**config.mk**
```make
export PLATFORM = ihp-sg13g2
export DESIGN_NAME = mem_compact
export DESIGN_NICKNAME = d
export VERILOG_FILES = /design/src/rtl/mem_compact.sv
export SDC_FILE = /design/constraint.sdc
export NUM_CORES = 1
export LEC_CHECK = 0
export BUFFER_PORTS_ARGS = -buffer_cell sg13g2_buf_2
export CAP_MARGIN = 0
export CORE_AREA = 20 20 97 100
export CTS_CLUSTER_DIAMETER = 200
export DETAILED_ROUTE_END_ITERATION = 10
export DIE_AREA = 0 0 117 120
export GPL_TIMING_DRIVEN = 0
export PLACE_DENSITY = 0.95
export SYNTH_ARGS = -nofsm -noshare
export SYNTH_HDL_FRONTEND = slang
export SYNTH_SLANG_ARGS = --single-unit
```
**constraint.sdc**
```tcl
create_clock -name i_clk -period 2.6 [get_ports i_clk]
set_input_delay 0.13 -clock i_clk [delete_from_list [all_inputs] [get_ports i_clk]]
set_output_delay 0.13 -clock i_clk [all_outputs]
set_load 0.02 [all_outputs]
```
**src/rtl/mem_compact.sv**
```systemverilog
// ---------------------------------------------------------------------------
// mem_compact
//
// Purpose:
//   In-place compaction engine for a synchronous single-port RAM.
//   A start command triggers a sweep over every word in address order.
//   Each word is tested against a selectable predicate.
//   Kept words are rewritten contiguously from address 0, preserving order.
//
//   The RAM is never read and written in the same cycle. The write pointer
//   never passes the read pointer, so a word is always read before its
//   address can be overwritten.
//
// Optional feature:
//   MEM_COMPACT_CLEAR_TAIL_EN -- when defined, a FILL phase runs after the
//   sweep and writes 0 to addresses o_count..DEPTH-1, one word per cycle.
//   When it is undefined, there is no FILL state and the tail keeps stale
//   data.
//
// Parameters:
//   DEPTH   number of RAM words (power of two, >= 4)
//   WIDTH   signed data width
//   RD_LAT  RAM read latency in cycles (1..3)
//
// Ports:
//   i_clk     clock, rising edge
//   i_rst     synchronous active-high reset
//   i_start   start pulse, accepted only in IDLE or DONE
//   i_mode    predicate select: 0 keep odd, 1 keep even,
//             2 keep >= i_thresh, 3 keep < i_thresh
//   i_thresh  signed threshold for modes 2/3
//   o_rden    RAM read enable
//   o_wren    RAM write enable
//   o_addr    RAM address
//   i_data    RAM read data, valid RD_LAT cycles after o_rden
//   o_data    RAM write data
//   o_busy    high while a sweep (or tail fill) is in progress
//   o_done    high while in DONE
//   o_count   number of kept words; one bit wider than the pointers
// ---------------------------------------------------------------------------
module mem_compact #(
    parameter int DEPTH  = 32,
    parameter int WIDTH  = 8,
    parameter int RD_LAT = 1
) (
    input  logic                       i_clk,
    input  logic                       i_rst,
    input  logic                       i_start,
    input  logic [1:0]                 i_mode,
    input  logic signed [WIDTH-1:0]    i_thresh,
    output logic                       o_rden,
    output logic                       o_wren,
    output logic [$clog2(DEPTH)-1:0]   o_addr,
    input  logic signed [WIDTH-1:0]    i_data,
    output logic signed [WIDTH-1:0]    o_data,
    output logic                       o_busy,
    output logic                       o_done,
    output logic [$clog2(DEPTH):0]     o_count
);

    localparam int AW = $clog2(DEPTH);
    localparam logic [AW-1:0] LAST_ADDR  = AW'(DEPTH - 1);
    localparam logic [AW:0]   FULL_COUNT = (AW + 1)'(DEPTH);
    // WAIT lasts RD_LAT-1 cycles; the counter runs 0..RD_LAT-2.
    localparam logic [1:0]    WAIT_LAST  = 2'((RD_LAT > 1) ? (RD_LAT - 2) : 0);

    typedef enum logic [2:0] {
        S_IDLE,
        S_READ,
        S_WAIT,
        S_CHECK,
`ifdef MEM_COMPACT_CLEAR_TAIL_EN
        S_FILL,
`endif
        S_DONE
    } state_t;

    state_t                    state_reg,  state_next;
    logic [AW-1:0]             rd_ptr_reg, rd_ptr_next;
    logic [AW-1:0]             wr_ptr_reg, wr_ptr_next;
    logic [AW:0]               count_reg,  count_next;
    logic [1:0]                mode_reg,   mode_next;
    logic signed [WIDTH-1:0]   thresh_reg, thresh_next;
    logic [1:0]                wait_reg,   wait_next;

    logic                      rd_en;
    logic                      wr_en;
    logic signed [WIDTH-1:0]   wr_data;
    logic                      keep;

    // Predicate on the word currently presented by the RAM. Modes 2/3 use
    // a signed WIDTH-bit compare against the threshold captured at start.
    always_comb begin
        keep = 1'b0;
        case (mode_reg)
            2'd0:    keep = i_data[0];
            2'd1:    keep = ~i_data[0];
            2'd2:    keep = (i_data >= thresh_reg);
            default: keep = (i_data < thresh_reg);
        endcase
    end

    always_ff @(posedge i_clk) begin
        if (i_rst) begin
            state_reg  <= S_IDLE;
            rd_ptr_reg <= '0;
            wr_ptr_reg <= '0;
            count_reg  <= '0;
            mode_reg   <= '0;
            thresh_reg <= '0;
            wait_reg   <= '0;
        end else begin
            state_reg  <= state_next;
            rd_ptr_reg <= rd_ptr_next;
            wr_ptr_reg <= wr_ptr_next;
            count_reg  <= count_next;
            mode_reg   <= mode_next;
            thresh_reg <= thresh_next;
            wait_reg   <= wait_next;
        end
    end

    always_comb begin
        state_next  = state_reg;
        rd_ptr_next = rd_ptr_reg;
        wr_ptr_next = wr_ptr_reg;
        count_next  = count_reg;
        mode_next   = mode_reg;
        thresh_next = thresh_reg;
        wait_next   = wait_reg;
        rd_en       = 1'b0;
        wr_en       = 1'b0;
        wr_data     = '0;

        case (state_reg)
            S_IDLE, S_DONE: begin
                if (i_start) begin
                    state_next  = S_READ;
                    mode_next   = i_mode;
                    thresh_next = i_thresh;
                    rd_ptr_next = '0;
                    wr_ptr_next = '0;
                    count_next  = '0;
                end
            end

            S_READ: begin
                rd_en      = 1'b1;
                wait_next  = '0;
                state_next = (RD_LAT == 1) ? S_CHECK : S_WAIT;
            end

            S_WAIT: begin
                if (wait_reg == WAIT_LAST) begin
                    state_next = S_CHECK;
                end else begin
                    wait_next = wait_reg + 2'd1;
                end
            end

            S_CHECK: begin
                if (keep) begin
                    wr_en       = 1'b1;
                    wr_data     = i_data;
                    wr_ptr_next = wr_ptr_reg + 1'b1;
                    count_next  = count_reg + 1'b1;
                end
                rd_ptr_next = rd_ptr_reg + 1'b1;
                if (rd_ptr_reg == LAST_ADDR) begin
`ifdef MEM_COMPACT_CLEAR_TAIL_EN
                    // Nothing to clear when every word was kept; wr_ptr has
                    // wrapped to 0 in that case, so FILL must be skipped.
                    state_next = (count_next == FULL_COUNT) ? S_DONE : S_FILL;
`else
                    state_next = S_DONE;
`endif
                end else begin
                    state_next = S_READ;
                end
            end

`ifdef MEM_COMPACT_CLEAR_TAIL_EN
            S_FILL: begin
                wr_en       = 1'b1;
                wr_data     = '0;
                wr_ptr_next = wr_ptr_reg + 1'b1;
                if (wr_ptr_reg == LAST_ADDR) begin
                    state_next = S_DONE;
                end
            end
`endif

            default: begin
                state_next = S_IDLE;
            end
        endcase
    end

    assign o_rden  = rd_en;
    assign o_wren  = wr_en;
    // Writes target the compacted position; otherwise the address tracks
    // the read pointer.
    assign o_addr  = wr_en ? wr_ptr_reg : rd_ptr_reg;
    assign o_data  = wr_data;
    assign o_busy  = (state_reg != S_IDLE) && (state_reg != S_DONE);
    assign o_done  = (state_reg == S_DONE);
    assign o_count = count_reg;

endmodule

```
==> After elaboration in Yosys (flattened, before gate mapping) <==
Index checks and enable logic that the tools add are counted.
{ "word_totals": {"in_bits": 21, "output_inout_bits": 23, "reg_bits": 31} }
{ "op_classes": {"reduce_logical": 13, "n_mux": 20, "bitwise_logic": 1, "add_sub_neg": 4, "order_cmp": 2, "n_eq_ne": 12} }
{ "ops": {"columns": ["op", "n"], "rows": [
  ["$pmux W5 S2", 2],
  ["$mux W8", 2],
  ["$mux W5", 3],
  ["$mux W6", 2],
  ["$pmux W3 S4", 1],
  ["$pmux W6 S2", 1],
  ["$add A5 B1 Y5 const B", 2],
  ["$mux W3", 3],
  ["$ge A8 B8 Y1", 1],
  ["$lt A8 B8 Y1", 1],
  ["$ne A2 B2 Y1 const B", 4],
  ["$reduce_and A2 Y1", 4],
  ["$add A6 B1 Y6 const B", 1],
  ["$eq A3 B2 Y1 const B", 2],
  ["$eq A5 B5 Y1 const B", 1],
  ["$logic_not A2 Y1", 2],
  ["$pmux W2 S2", 1],
  ["$reduce_bool A2 Y1", 2],
  ["$eq A3 B1 Y1 const B", 1],
  ["$eq A3 B3 Y1 const B", 1],
  ["$logic_not A3 Y1", 1],
  ["$mux W1", 3],
  ["$ne A3 B3 Y1 const B", 1],
  ["$pmux W1 S3", 1],
  ["9 further kinds", 9]
]} }

==> Longest topological paths before layout <==
{ "logic_depth": {"word_depth": 5, "mapped_depth": 8} }

==> Worst setup path after synthesis <==
No wires, ideal clock.
{ "synth_timing": {"path_type": "register to output", "startpoint": "register mode_reg[1]", "endpoint": "output port o_addr[0]", "required_ps": 2470, "arrival_time_ps": 1262, "slack_ps": 1208, "stages_incl_launch_ff": 8, "cell_sequence": "dfrbpq_1 > nand2b_1 > and4_1 > and2_1 > a221oi_1 > xnor2_1 > nor2_2 > mux2_1"} }
{ "synth_via": {"elab_chain_len": 5, "elab_cells_between_ends": 7, "classes_between": "eq/ne: 2; mux: 4; reduce/logical: 1"} }
{ "synth_rtl": {"columns": ["element", "line_no", "source"], "rows": [
  ["start: declaration", "82", "logic [1:0] mode_reg, mode_next;"],
  ["start signal: assignment", "117", "mode_reg <= mode_next;"],
  ["$eq A2 B2 Y1, or another cell as far along", "95", "case (mode_reg)"],
  ["$pmux W1 S3 (*)", "95", null],
  ["$mux W1 (*)", "162", "if (keep) begin"],
  ["$mux W1 (*)", "135", "case (state_reg)"],
  ["net o_wren", "52", "output logic o_wren,"],
  ["$mux W5 (*)", "203", "assign o_addr = wr_en ? wr_ptr_reg : rd_ptr_reg;"],
  ["end: declaration", "53", "output logic [$clog2(DEPTH)-1:0] o_addr,"]
]} }
Mark *: on every way through the listed nets, which the timed path passes. The rest lies on a longest branch.

==> Worst setup path after layout <==
{ "layout_timing": {"startpoint": "register mode_reg[1]", "endpoint": "output port o_addr[4]"} }
{ "layout_via": {"elab_chain_len": 5, "elab_cells_between_ends": 7, "classes_between": "eq/ne: 2; mux: 4; reduce/logical: 1"} }
{ "layout_rtl": {"columns": ["element", "line_no"], "rows": [
  ["$eq A2 B2 Y1, or another cell as far along", "95"],
  ["$pmux W1 S3 (*)", "95"],
  ["$mux W1 (*)", "162"],
  ["$mux W1 (*)", "135"],
  ["$mux W5 (*)", "203"]
]} }
Every way passes the cells marked *; elsewhere a longest branch is shown, timed or not.

==> qor.csv <==
stage;metric;value;unit
worst_setup_path;CP cell instances;nand2b_1, and4_1, and2_1, a221oi_1, xnor2_1, nor2_2, buf_1, mux2_1, buf_2;
worst_setup_path;worst-path maximum fanout;8;
routing;DR iter-0 viols;123;
logic_synthesis;Cells after Synth;235;
pwr;maximum VDD drop;1.72;mV
pwr;leakage power;119;nW
sta;max_slew headroom;88.3;%
worst_setup_path;worst r2r dst;o_count[3]$_SDFFE_PP0P_;
cts;CTS Buf Count;9;
cts;hold_buf cts;0;
sta;Final Hold Fails;0;
worst_setup_path;Worst R2R Path Depth;9;
worst_setup_path;origin of the critical flop-to-flop path;mode_reg[1]$_SDFFE_PP0P_;
hold_path;Hold Path Class;primary input to flip-flop;
cts;post-CTS sizing;0;
routing;drt total wl;7420;um
layout;antenna fix cells;0;
global_routing;grt ovf;0;
worst_setup_path;CP startpoint kind;flip-flop;
layout;Fillers;270;
sta;Max Clock Freq;523;MHz
logic_synthesis;most common cell in the netlist;dfrbpq_1;
global_routing;vias in the first global route;1888;
cts;H-tree depth;3;
die;Initial Util;59.0;%
global_routing;GRT Util Overall;7.63;%
die;n_taps;0;
worst_setup_path;CP Data Arrival Time;1.78;ns
logic_synthesis;Mapped Area;3420;um^2
cts;clk sink count;31;
global_routing;first-pass GRT wire length;11700;um
cts;CTS tree;done;
die;Die X;117;um
place;Detail Placement HPWL;5920;um
logic_synthesis;cell taking the most area after synthesis;dfrbpq_1;
worst_setup_path;Top delay family on crit path;simple AND/OR/NAND/NOR gates;
routing;WL/cell;22.5;um
routing;DRC viols;0;
sta;Setup Skew;0.00357;ns
layout;nets;352;
logic_synthesis;ys flop type;dfrbpq_1;
worst_setup_path;Required @ worst endpoint;2.47;ns
sta;RSZ-0062 raised after global routing;false;
place;placed cell count;320;
cts;CTS root buffer;buf_4;
cts;worst-case clock buffer depth;2;
outcome;run status;completed;
logic_synthesis;Syn Area/Cell;14.6;um^2
logic_synthesis;total of warnings raised by yosys;1;
logic_synthesis;synth top area cells;dfrbpq_1 44%, mux2_1 6.4%, nand2_1 6.1%;
layout;layout cell share with drive strength beyond 1;17.3;%
cts;postcts setup bufs;0;
worst_setup_path;CP max stage cell;a221oi_1;
place;GPL Wtd Cong;0.575;
sta;Slew Viols, Final;0;
sta;Period minus WS final;1.91;ns
die;die area;14000;um^2
die;Row Count;20;
sta;Worst Max-Slew Pin Slew;0.294;ns
logic_synthesis;Seq/Total Area, Yosys;44.4;%
worst_setup_path;WS Path Type;flip-flop to primary output;
hold_path;Hold Path Cell Cnt;3;
logic_synthesis;Netlist cell types;27;
layout;Area Overhead vs Synth;24.3;%
sta;max-fanout violation count;0;
sta;Final Setup Violations;0;
global_routing;initial antenna violation count;0;
logic_synthesis;post-synth top area share;44.4;%
cts;Worst-Skew Late Latency;0.22;ns
routing;DRT Pass-1 Iters;4;
hold_path;min-delay src;i_mode[1];
place;IO Port Bufs;43;
routing;post-route ant nets;0;
worst_setup_path;reg2reg setup slack;0.96;ns
routing;vias per inst;5.84;
routing;vias after detailed routing;1926;
sta;Final Cycle Share;73.6;%
worst_setup_path;CP peak stage delay;0.22;ns
layout;Cell Count, Final, Fillers Out;330;
worst_setup_path;crit end category;primary output;
worst_setup_path;CP bufs+invs;2;
die;# IOs;44;
logic_synthesis;Synth top cells by count;31 x dfrbpq_1, 29 x nand2_1, 21 x a21oi_1;
die;die height;120;um
pwr;Pwr per Cell Area;244;nW/um^2
die;core footprint;5810;um^2
cts;clock slew at reported path FFs;0.04;ns
sta;Setup TNS;0;ns
layout;max reg flops;8;
logic_synthesis;Yosys reg bits;31;
global_routing;largest net degree at the start of global routing;9;
hold_path;Hold EP;mode_reg[1]$_SDFFE_PP0P_;
job;max-cap check violation count;0;
cells in the final DEF (no fill, tap or decap):
master,netlist,layout
nor4_1,2,2
buf_1,11,23
and3_1,4,4
nor2b_1,5,5
nor3_1,15,15
and2_1,13,13
xnor2_1,4,4
nand3b_1,2,2
a221oi_1,2,2
nand3_1,2,2
or3_2,2,2
xor2_1,1,1
nor2_2,2,2
buf_2,0,43
and4_1,2,2
tiehi,1,31
nand4_1,2,2
nor2_1,19,19
mux2_1,12,12
inv_1,16,17
o21ai_1,20,20
buf_4,1,10
a22oi_1,6,6
a21oi_1,21,21
a21o_1,1,1
nand2b_1,9,9
dfrbpq_1,31,31
nand2_1,29,29
per-stage QoR:
step | total power [mW] | util (%) | hold slack, ns | cell area (um^2) | setup slack, ns
2_1_floorplan | 0.756 | - | 0.236 | 3640 | 1.21
3_3_place_gp | 0.791 | 69.4 | 0.292 | 4030 | 1.03
3_5_place_dp | 0.804 | 70.9 | 0.299 | 4120 | 0.932
4_1_cts | 1.04 | 73.3 | 0.0666 | 4250 | 0.680
5_1_grt | 1.07 | 73.3 | 0.0560 | 4250 | 0.524
6_report | 1.04 | 73.3 | 0.0740 | 4250 | 0.686
layout make-up:
class	count	area, um^2	share of cell area (%)
multi-input combinational	175	1720	40.3
sequential	31	1520	35.7
timing repair buffer	55	477	11.2
tie	31	225	5.29
clock buffer	9	131	3.07
buffer	12	94.3	2.22
inverter	16	87.1	2.05
clock inverter	1	5.44	0.128
worst register-to-register path: cells and delay by family, from the launching register on:
kind	cells	stage delay, ns
AOI/OAI and AO/OA	3	0.42
xor gates and xnor gates	1	0.26
buffers and inverters	2	0.36
DFF	1	0.20
and+or+nand+nor	3	0.28
how the worst max path moves through the flow:
stage | from | to | slack [ns] | cells past startpoint
global placement | i_data[4] | o_addr[4] | 1.03 | 9
CTS | mode_reg[1]$_SDFFE_PP0P_ | o_addr[4] | 0.68 | 9
finish | mode_reg[1]$_SDFFE_PP0P_ | o_addr[4] | 0.69 | 9
floorplan | mode_reg[1]$_SDFFE_PP0P_ | o_addr[0] | 1.21 | 7
global route | mode_reg[1]$_SDFFE_PP0P_ | o_addr[4] | 0.52 | 9
detailed placement | mode_reg[1]$_SDFFE_PP0P_ | o_addr[4] | 0.93 | 9
per-layer routing:
layer	global-route usage, %	up-vias	wire, um
Metal1	-	982	-
Metal5	0	-	0
Metal2	20.3	859	3690
Metal4	0	0	421
Metal3	11.5	85	3300
cells by family (layout without fill, tap and decap cells):
kind of cell           after synthesis  after routing  share of synthesized area [%]
AND/OR/NAND/NOR                    108            108                           27.7
AO/OA/AOI/OAI                       50             50                           14.0
flip-flops                          31             31                           44.4
buffers and inverters               28             93                           5.30
multiplexers                        12             12                           6.36
XOR/XNOR                             5              5                           2.12
other                                1             31                          0.212
power breakdown:
group,internal [mW],switching (mW),total (mW)
clock,0.127,0.110,0.237
combinational,0.0480,0.0793,0.127
sequential,0.664,0.00808,0.672
Note: power is estimated with default switching activity, not from simulation.
